<file path="config.mk">
export PLATFORM = asap7
export DESIGN_NAME = elastic_fifo_buffer
export DESIGN_NICKNAME = d
export VERILOG_FILES = /design/src/rtl/elastic_fifo_buffer.sv
export SDC_FILE = /design/constraint.sdc
export NUM_CORES = 1
export LEC_CHECK = 0
export ABC_AREA = 1
export BUFFER_PORTS_ARGS = -buffer_cell BUFx4_ASAP7_75t_R
export CORE_MARGIN = 0.75
export CORE_UTILIZATION = 40
export CORNER = WC
export CTS_CLUSTER_DIAMETER = 10
export DETAILED_ROUTE_END_ITERATION = 16
export GPL_TIMING_DRIVEN = 0
export PLACE_DENSITY_LB_ADDON = 0.2
export SYNTH_ARGS = -nofsm -noshare
export SYNTH_HDL_FRONTEND = slang
export SYNTH_SLANG_ARGS = --single-unit
</file>
<file path="constraint.sdc">
# times in ps, capacitances in fF
create_clock -name clk -period 953 [get_ports clk]
set_clock_uncertainty 10 [all_clocks]
set_input_delay 190.6 -clock clk [delete_from_list [all_inputs] [get_ports clk]]
set_output_delay 190.6 -clock clk [all_outputs]
set_load 2 [all_outputs]
</file>
<file path="src/rtl/elastic_fifo_buffer.sv">
// Multi-entry valid/ready elastic buffer with occupancy count, almost-full flag and a
// synchronous flush. Handshake outputs depend only on registered state and flush.
module elastic_fifo_buffer #(
    parameter type T           = logic [31:0],
    parameter int  DEPTH       = 4,
    parameter int  AFULL_LEVEL = DEPTH - 1
) (
    input  logic                       clk,
    input  logic                       reset,
    input  logic                       flush,
    input  logic                       valid_in,
    input  T                           data_in,
    output logic                       ready_in,
    input  logic                       ready_out,
    output logic                       valid_out,
    output T                           data_out,
    output logic [$clog2(DEPTH+1)-1:0] count,
    output logic                       almost_full
);
    localparam int PW = $clog2(DEPTH);
    localparam int CW = $clog2(DEPTH + 1);
    localparam logic [PW-1:0] LAST_PTR  = PW'(DEPTH - 1);
    localparam logic [CW-1:0] FULL_CNT  = CW'(DEPTH);
    localparam logic [CW-1:0] AFULL_CNT = CW'(AFULL_LEVEL);

    T              mem [DEPTH];
    logic [PW-1:0] wr_ptr;
    logic [PW-1:0] rd_ptr;
    logic          push;
    logic          pop;

    assign ready_in    = !flush && (count != FULL_CNT);
    assign valid_out   = !flush && (count != '0);
    assign data_out    = mem[rd_ptr];
    assign almost_full = (count >= AFULL_CNT);
    assign push        = valid_in && ready_in;
    assign pop         = valid_out && ready_out;

    // Explicit pointer wrap so DEPTH need not be a power of two.
    always_ff @(posedge clk or posedge reset) begin
        if (reset) begin
            wr_ptr <= '0;
            rd_ptr <= '0;
            count  <= '0;
            for (int unsigned i = 0; i < DEPTH; i++) begin
                mem[i] <= '0;
            end
        end else if (flush) begin
            wr_ptr <= '0;
            rd_ptr <= '0;
            count  <= '0;
        end else begin
            if (push) begin
                mem[wr_ptr] <= data_in;
                wr_ptr      <= (wr_ptr == LAST_PTR) ? '0 : wr_ptr + 1'b1;
            end
            if (pop) begin
                rd_ptr <= (rd_ptr == LAST_PTR) ? '0 : rd_ptr + 1'b1;
            end
            if (push && !pop) begin
                count <= count + 1'b1;
            end else if (pop && !push) begin
                count <= count - 1'b1;
            end
        end
    end
endmodule
</file>
Word-level counts from Yosys, hierarchy flattened
Cells that the tools add are included.
W data, S select, Z words.

storage, ports and cells
  bits in registers = 135
  input port bits = 37

operators by class
  $add $sub $neg = 4
  order comparisons = 4
  equal/unequal tests = 3
  multiplexer cells = 15
  bitwise operators = 3
  reductions and logical operators = 15

operators with widths
  cell                   count
  $bwmux W128            1
  $mux W32               3
  $bmux W32 S2           1
  $demux W32 S2          1
  $mux W2                6
  $mux W3                3
  $logic_and A1 B1 Y1    7
  $ge A3 B3 Y1 const B   2
  $not A2 Y3             2
  $reduce_bool A3 Y1     2
  $add A2 B1 Y2 const B  2
  $eq A2 B2 Y1 const B   2
  $reduce_bool A2 Y1     2
  $add A3 B1 Y3 const B  1
  $ge A3 B2 Y1 const B   1
  $logic_not A1 Y1       3
  $lt A3 B1 Y1 const B   1
  $ne A3 B3 Y1 const B   1
  $sub A3 B1 Y3 const B  1
  $reduce_and A2 Y1      1
  $not A1 Y1             1

Longest topological paths before layout
Gate-level depths: netlist (run 1).

  depth after elaboration = 8
  depth in mapped cells = 9
  gate-level depth less buffers = 8

Worst setup path after synthesis (run 1)
Ideal clock, no wire load.

  path type = flip-flop to output port
  start point = register rd_ptr[1]
  end point = output data_out[16] (netlist bit)
  arrival time = 296.1 ps
  data required time = 752.4 ps
  path slack = 456.3 ps
  stages on the path, launching flop included = 6
  cells stage by stage = DFFASRHQNx1 > INVx1 > BUFx2 > AO21x1 > AO21x1 > NAND2x1

RTL lines
  what                    RTL line  source
  from (decl)             28        logic [PW-1:0] rd_ptr;
  from (signal assigned)  58        rd_ptr <= (rd_ptr == LAST_PTR) ? '0 : rd_ptr + 1'b1;
  to (decl)               16        output T data_out,

==> flow_summary_export.csv, run 1 <==
group,metric,value,unit
critical_path,regToRegSetupSlack,497,ps
power,irDropWorstVdd,0.00186,V
route,wl_per_cell,2.09,µm
timing,rsz0062_at_grt,"no",
yosys,async_flop_share,100,%
timing,max_slew_margin,63.6,%
critical_path,end_kind,"primary output",
route,viasPerCell,6.66,
critical_path,worst_r2r_path_depth,7,
die,fp.dieArea,302,µm²
clock_tree,cts_setup_buffers,0,
yosys,synthAdderAreaFrac,0,%
finish,finalNonFillerCells,1017,
yosys,synthDistinctLibCells,24,
critical_path,path_max_fanout,10,
yosys,yosys.area_share.simple,16.6,%
clock_tree,cts_hold_buf,0,
yosys,synth_area_leaders,"DFFASRHQNx1 51%, AO21x1 15%, NOR2x1 11%",
critical_path,crit_path_end,"data_out[17]",
critical_path,start_kind,"flip-flop",
placed_design,port_buffers,74,
power,power.static_leakage,1330,nW
route,ant_nets,0,
yosys,ys_seq_elements,135,
timing,timing.final.crit_period,713,ps
clock_tree,cts.sinks,135,
die,num_rows,58,
yosys,yosys.area.top_type,"DFFASRHQNx1",
timing,hold_viol,0,
clock_tree,cts_buffers,17,
yosys,synth_top_area_share,50.8,%
yosys,synth_compound_area_share,25.0,%
clock_tree,clk_latency,125,ps
finish,n_antenna_cell,0,
route,wl,2130,µm
yosys,synth_comb_area_leader,"compound AO/OA/AOI/OAI gates",
critical_path,rr_endpoint,"mem[45]$_DFFE_PP0P_",
die,ios,75,
timing,fmax,1.40,GHz
route,drc,0,
placed_design,place_hpwl,1430,µm
critical_path,max_stage_delay,118,ps
route,via_count,6772,
critical_path,r2r-start,"count[1]$_DFFE_PP0P_",
placed_design,placed_area,119,µm²
finish,post-route-util,50.4,%
critical_path,crit_path_start,"rd_ptr[1]$_DFFE_PP0P_",
clock_tree,htree_levels,4,
die,core_area,248,µm²
yosys,synth_seq_area_share,50.8,%
timing,finalCritPeriodShare,74.9,%
critical_path,required,752,ps
finish,fin_area,125,µm²
yosys,synth_most_common_cell,"AO21x1",
finish,final_nets,925,
die,dieWidth,17.4,µm
yosys,synth_xor_xnor_area_share,0,%
critical_path,cp.arrival,513,ps
clock_tree,ctsResizeCount,0,
yosys,syn_area,101,µm²
worst_hold_path,hold_path.class,"in -> async",
power,total_power,0.653,mW
yosys,syn_inst,658,
finish,layout-drive-gt1-share,29.0,%
global_routing,grt_max_degree,41,
placed_design,place_ws,365,ps
critical_path,cp_slowest_cell,"DFFASRHQNx1",
timing,setup_ws,240,ps
critical_path,crit_chain,"INVx1 -> BUFx2 -> AO21x1 -> AO21x1 -> NAND2x1 -> BUFx4",
yosys,avgSynthCellArea,0.153,µm²
yosys,yosysWarnings,1,
clock_tree,cts_tree,"done",
global_routing,grt_pass1_vias,6302,
finish,syn_to_final_growth,23.9,%
timing,hold_slack,92.0,ps
timing,tns,0,ps
timing,drv_slew,0,
placed_design,numPlacedInstances,985,
route,drt_iter0_drc,115,
timing,worst_slew_pin_slew,117,ps
critical_path,worst_path_most_repeated_cell,"AO21x1",
clock_tree,cts_max_path_buffers,2,
critical_path,crit_type,"reg -> out",
yosys,yosys-top-cells-count,"174 x AO21x1, 135 x DFFASRHQNx1, 131 x NOR2x1",
die,die_h,17.4,µm
clock_tree,clock-root-buffer,"BUFx4",
placed_design,gp_congestion,0.548,
power,power_density,5230,mW/mm²
route,drtPass1Iterations,3,
run_status,status,"finished, final reports clean",
yosys,synth_ff_type,"DFFASRHQNx1",
global_routing,grt_use_total,8.77,%
clock_tree,clk_pin_slew,25,ps
die,initial_core_util,40.7,%
global_routing,grt_overflow,0,
global_routing,grt_pass1_wl,3330,µm
job,cap_viol_max_count,0,
timing,finalSetupViolCount,0,
-- how the worst min path moves through the flow --
stage	from	end	slack, ps	depth (start not counted)
detailed placement	count[0]$_DFFE_PP0P_	count[0]$_DFFE_PP0P_	96	2
CTS	reset	mem[23]$_DFFE_PP0P_	91	2
finish	reset	mem[48]$_DFFE_PP0P_	92	2
global route	reset	mem[48]$_DFFE_PP0P_	88	2
global placement	count[0]$_DFFE_PP0P_	count[0]$_DFFE_PP0P_	94	2
floorplan	count[0]$_DFFE_PP0P_	count[0]$_DFFE_PP0P_	92	2
-- state kept, by name, summed over array words and instances (netlist names) --
| register | cells |
|---|---|
| mem | 128 |
| count | 3 |
| wr_ptr | 2 |
| rd_ptr | 2 |
-- cell families (layout without fill, tap and decap cells) --
| kind of cell | Yosys count | count (layout) |
|---|---|---|
| AO/OA/AOI/OAI | 271 | 271 |
| AND/OR/NAND/NOR | 186 | 186 |
| flip-flops | 135 | 135 |
| buffers and inverters | 65 | 174 |
| other | 1 | 135 |
-- metal layers --
metal	routed length, µm	track usage (%)
M7	0	0
M6	0	0
M5	37	1.59
M4	175	2.41
M3	1020	17.2
M2	893	21.8
-- worst max-delay path: cells and delay by family, from the launching register on --
kind                   cells  cell delay, ps
AOI/OAI and AO/OA          2              79
buffers and inverters      3             166
DFF                        1             118
and+or+nand+nor            1              21
-- area by class of cell --
class | instances | area (µm²)
buffer | 50 | 6.88
clock buffer | 17 | 3.37
clock inverter | 15 | 2.93
fill | 1329 | 123
inverter | 15 | 0.758
multi-input combinational | 457 | 42.0
sequential | 135 | 51.2
tap | 116 | 3.38
tie | 135 | 5.90
timing repair buffer | 77 | 8.51
-- layout by cell type (no fill, tap or decap), types with 5 or more instances in the layout --
cell / instances
BUFx2: 20
BUFx12f: 15
BUFx4: 75
INVx1: 12
DFFASRHQNx1: 135
NAND2x1: 40
BUFx10: 16
TIEHIx1: 135
AO21x1: 174
BUFx3: 10
NOR2x1: 131
OAI21x1: 5
AO21x2: 84
-- where the power goes --
| part | total [mW] | internal, mW | switching (mW) | leakage [nW] |
|---|---|---|---|---|
| Combinational | 0.272 | 0.158 | 0.114 | 882 |
| Clock | 0.130 | 0.0668 | 0.0634 | 98.2 |
| Sequential | 0.251 | 0.212 | 0.0385 | 345 |
(Power assumes the default switching activity.)
==> run 2: changes to the inputs <==
Clock period 953 ps to 600 ps, I/O delays scaled along.
==> flow_summary_export.csv, run 2 (synthesized netlist as in run 1, its figures left out) <==
group,metric,value,unit
run_status,status,"finished, final reports clean",
power,pwr-share-seq,38.0,%
die,dieWidth,17.4,µm
finish,layout_commonest_cell,"AO21x1",
critical_path,required,470,ps
route,drc,0,
worst_hold_path,hold_path.class,"in -> async",
die,core_area,248,µm²
placed_design,numPlacedInstances,985,
timing,setup_ws,16.7,ps
power,total_power,1.05,mW
die,initial_core_util,40.7,%
placed_design,port_buffers,74,
clock_tree,cts_tree,"done",
die,ios,75,
critical_path,cp.arrival,453,ps
clock_tree,cts_buffers,17,
die,fp.dieArea,302,µm²
critical_path,crit_buf_inv,4,
finish,n_antenna_cell,0,
route,drtPass1Iterations,4,
clock_tree,cts_hold_buf,0,
timing,hold_viol,0,
power,irDropWorstVdd,0.00308,V
finish,multi_input_area,42.0,µm²
route,viasPerCell,6.68,
finish,reg_top3,"mem: 128 flops, count: 3 flops",
timing,finalSetupViolCount,0,
route,wl,2170,µm
finish,final_cell_mix,"174 x AO21x1, 135 x DFFASRHQNx1, 135 x TIEHIx1",
clock_tree,clk_pin_slew,24,ps
timing,drv_slew,0,
job,cap_viol_max_count,0,
global_routing,grt_pass1_vias,6315,
timing,finalCritPeriodShare,97.2,%
route,wl_per_cell,2.11,µm
route,ant_nets,0,
power,pwr-share-comb,42.1,%
global_routing,grt_max_degree,41,
global_routing,grt_pass1_wl,3350,µm
power,switching_share,32.5,%
power,clkPwrFrac,19.9,%
clock_tree,clk_latency,125,ps
timing,max_slew_margin,70.8,%
timing,tns,0,ps
power,p_sw,0.341,mW
finish,fillers,1342,
clock_tree,clock-root-buffer,"BUFx4",
clock_tree,htree_levels,4,
power,p_int,0.708,mW
power,power_density,8360,mW/mm²
finish,post-route-util,50.7,%
finish,syn_to_final_growth,24.6,%
finish,layout-drive-gt1-share,29.7,%
placed_design,place_ws,84.3,ps
placed_design,place_hpwl,1450,µm
critical_path,path_delay_family,"buffers and inverters",
finish,finalNonFillerCells,1024,
critical_path,cp_slowest_cell,"DFFASRHQNx1",
finish,top_register,"mem",
finish,largest_reg_flops,128,
global_routing,grt_overflow,0,
critical_path,regToRegSetupSlack,145,ps
placed_design,gp_congestion,0.552,
clock_tree,cts_max_path_buffers,2,
finish,fin_area,126,µm²
timing,fmax,1.71,GHz
critical_path,crit_type,"reg -> out",
die,num_rows,58,
critical_path,end_kind,"primary output",
timing,timing.final.crit_period,583,ps
finish,seqCellArea,51.2,µm²
clock_tree,cts.sinks,135,
power,power.static_leakage,1370,nW
critical_path,path_max_fanout,10,
route,via_count,6840,
timing,worst_slew_pin_slew,93.5,ps
critical_path,max_stage_delay,105,ps
finish,final_nets,932,
critical_path,start_kind,"flip-flop",
global_routing,grt_use_total,8.85,%
timing,hold_slack,8.32,ps
die,die_h,17.4,µm
route,drt_iter0_drc,146,
placed_design,placed_area,119,µm²
critical_path,crit_chain,"INVx2 -> BUFx6f -> BUFx6f -> AO21x1 -> AO21x1 -> NAND2x1 -> BUFx4",
timing,rsz0062_at_grt,"yes",
==> run 2: changes by cell type in the layout (fill, tap and decap cells not counted), sizes merged <==
cell	before	now
BUF	144	153
CKINVDC	6	3
INV	24	25
==> run 2: layout make-up <==
type                       count  share of cell area (%)
multi-input combinational    457                    33.4
tie                          135                    4.70
buffer                        50                    6.03
inverter                      15                   0.650
clock inverter                13                    1.58
clock buffer                  19                    2.98
tap                          116                    2.69
sequential                   135                    40.7
timing repair buffer          84                    7.22
==> run 2: worst paths after layout <==
check                                           start                    end  cells after the start
worst min register to register   count[0]$_DFFE_PP0P_   count[0]$_DFFE_PP0P_                      2
worst min-delay path                            reset    mem[41]$_DFFE_PP0P_                      2
worst max-delay path            rd_ptr[0]$_DFFE_PP0P_           data_out[30]                      7
max in group asynchronous                       reset  rd_ptr[1]$_DFFE_PP0P_                      4
worst max register to register   count[1]$_DFFE_PP0P_    mem[41]$_DFFE_PP0P_                      7
min in group clk                           data_in[1]    mem[65]$_DFFE_PP0P_                      2
==> run 2: timing repair <==
action | in CTS | in global routing
gates cloned | 0 | 1
endpoints found under the setup margin | 29 | 29
gates resized for setup | 13 | 21
setup buffers | 3 | 3
==> run 2: metal layers <==
| layer | global-route usage, % | wire length [µm] |
|---|---|---|
| M3 | 17.3 | 1060 |
| M6 | 0 | 0 |
| M4 | 2.59 | 160 |
| M7 | 0 | 0 |
| M5 | 1.79 | 44 |
| M2 | 21.9 | 896 |
==> run 2: worst reg2reg max path: cells and delay by family, from the launching register on <==
family	cells	stage delay, ps
AOI/OAI and AO/OA	2	72
buffers and inverters	2	83
and+or+nand+nor	3	137
DFF	1	121
==> run 2: power by group through the flow <==
stage / logic, mW / registers [mW] / clock network (mW)
finish: 0.442 / 0.399 / 0.209
global route: 0.465 / 0.405 / 0.218
CTS: 0.438 / 0.399 / 0.211
detailed placement: 0.434 / 0.402 / 0
global placement: 0.430 / 0.404 / 0
floorplan: 0.329 / 0.396 / 0
==> run 3: changes to the inputs <==
--- a/config.mk
+++ b/config.mk
@@ -9,5 +9,5 @@
 export BUFFER_PORTS_ARGS = -buffer_cell BUFx4_ASAP7_75t_R
 export CORE_MARGIN = 0.75
-export CORE_UTILIZATION = 40
+export CORE_UTILIZATION = 54
 export CORNER = WC
 export CTS_CLUSTER_DIAMETER = 10
==> constraint.sdc (replaced) <==
# times in ps, capacitances in fF
create_clock -name clk -period 600 [get_ports clk]
set_clock_uncertainty 10 [all_clocks]
set_input_delay 150 -clock clk [delete_from_list [all_inputs] [get_ports clk]]
set_output_delay 150 -clock clk [all_outputs]
set_load 2 [all_outputs]
==> flow_summary_export.csv, run 3 (synthesized netlist as in run 1, its figures left out) <==
group,metric,value,unit
timing,worst_slew_pin_slew,111,ps
die,num_rows,50,
global_routing,grt_pass1_wl,3350,µm
route,wl_m3,1090,µm
finish,post-route-util,68.5,%
power,irDropWorstVdd,0.00292,V
route,wl_m2,740,µm
global_routing,grt_max_degree,50,
critical_path,start_kind,"flip-flop",
timing,hold_slack,49.1,ps
placed_design,numPlacedInstances,968,
route,via_count,6990,
clock_tree,clk_latency,123,ps
route,wl,2110,µm
placed_design,place_ws,67.0,ps
worst_hold_path,hold_path.class,"in -> async",
route,viasPerCell,6.93,
timing,fmax,1.64,GHz
die,core_area,184,µm²
run_status,violations,"setup timing",
critical_path,end_kind,"primary output",
finish,n_antenna_cell,0,
route,ant_nets,0,
clock_tree,cts.sinks,135,
clock_tree,clk_pin_slew,23,ps
global_routing,grt_overflow,0,
timing,drv_slew,0,
die,dieWidth,15.2,µm
timing,max_slew_margin,65.4,%
route,drc,0,
timing,timing.final.crit_period,609,ps
global_routing,grt_use_total,11.6,%
die,die_h,15.2,µm
route,drt_iter0_drc,160,
clock_tree,cts_tree,"done",
finish,fin_area,126,µm²
finish,top_register,"mem",
power,power.static_leakage,1400,nW
critical_path,crit_type,"reg -> out",
placed_design,placed_area,118,µm²
die,ios,75,
timing,finalSetupViolCount,29,
die,fp.dieArea,230,µm²
global_routing,grt_pass1_vias,6616,
run_status,status,"finished with violations",
clock_tree,cts_buffers,17,
critical_path,required,440,ps
placed_design,place_hpwl,1440,µm
die,initial_core_util,54.9,%
power,power_density,8560,mW/mm²
critical_path,path_max_fanout,10,
finish,finalNonFillerCells,1008,
job,cap_viol_max_count,0,
route,wl_per_cell,2.09,µm
clock_tree,htree_levels,4,
placed_design,gp_congestion,0.564,
finish,layout_commonest_cell,"AO21x1",
timing,rsz0062_at_grt,"yes",
finish,reg_top3,"mem: 128 flops, count: 3 flops",
finish,final_cell_mix,"174 x AO21x1, 135 x DFFASRHQNx1, 135 x TIEHIx1",
timing,setup_ws,-9.31,ps
clock_tree,clock-root-buffer,"BUFx4",
clock_tree,cts_hold_buf,0,
placed_design,port_buffers,74,
timing,hold_viol,0,
finish,largest_reg_flops,128,
clock_tree,cts_max_path_buffers,2,
route,wl_m4,231,µm
timing,finalCritPeriodShare,102,%
finish,layout-drive-gt1-share,29.7,%
route,drtPass1Iterations,4,
finish,syn_to_final_growth,24.8,%
finish,final_nets,932,
critical_path,cp.arrival,449,ps
[run 3: cell count changes in the layout (fill, tap and decap cells not counted), sizes merged]
cell     previous run  this run
BUF               153       158
CKINVDC             3         0
INV                25        23
[run 3: final timing paths]
path	slack, ps	end	cells after the start	from
min reg2reg	94	count[0]$_DFFE_PP0P_	2	count[0]$_DFFE_PP0P_
min in group clk	60	mem[68]$_DFFE_PP0P_	2	data_in[4]
max	-9	data_out[31]	6	rd_ptr[0]$_DFFE_PP0P_
max in group asynchronous	341	count[1]$_DFFE_PP0P_	4	reset
max reg2reg	143	mem[49]$_DFFE_PP0P_	7	count[1]$_DFFE_PP0P_
min	49	mem[10]$_DFFE_PP0P_	2	reset
[run 3: power by group]
group	internal (mW)	total, mW	leakage [nW]	switching (mW)
clock network	0.129	0.213	105	0.0837
logic	0.271	0.463	951	0.191
registers	0.337	0.401	345	0.0636
total	0.737	1.08	1400	0.338
[run 3: area by class of cell]
type,count,area [µm²]
Buffer,50,7.90
Inverter,15,0.816
Clock inverter,8,0.700
Tie cell,135,5.90
Sequential cell,135,51.2
Timing Repair Buffer,84,9.77
Tap cell,100,2.92
Clock buffer,24,4.61
Fill cell,907,57.9
Multi-Input combinational cell,457,42.0
[run 3: through the flow]
stage / setup TNS [ps] / power, mW
3_3_place_gp: 0 / 0.828
6_report: -130 / 1.08
5_1_grt: -686 / 1.11
3_5_place_dp: 0 / 0.837
2_1_floorplan: 0 / 0.726
4_1_cts: -363 / 1.07
[run 3: repair_timing]
item,4_1_cts,5_1_grt
gates cloned,2,0
setup endpoints to repair,32,32
resized for setup,52,21
setup buffers,6,0
pin swaps,2,2
[run 3: critical path: stages (launching register included)]
cell and delay, ps:
DFFASRHQNx1 111, INVx2 30, BUFx2 45, BUFx4f 43, AO21x1 36, NAND2x1 17, BUFx4 43
[run 3: routing by layer]
metal,track usage (%),vias up,share of wire (%)
M7,0,-,0
M6,0,0,0
M5,2.51,0,2.4
M4,3.20,59,11
M3,24.4,507,51
M2,26.7,3887,35
M1,-,2537,-
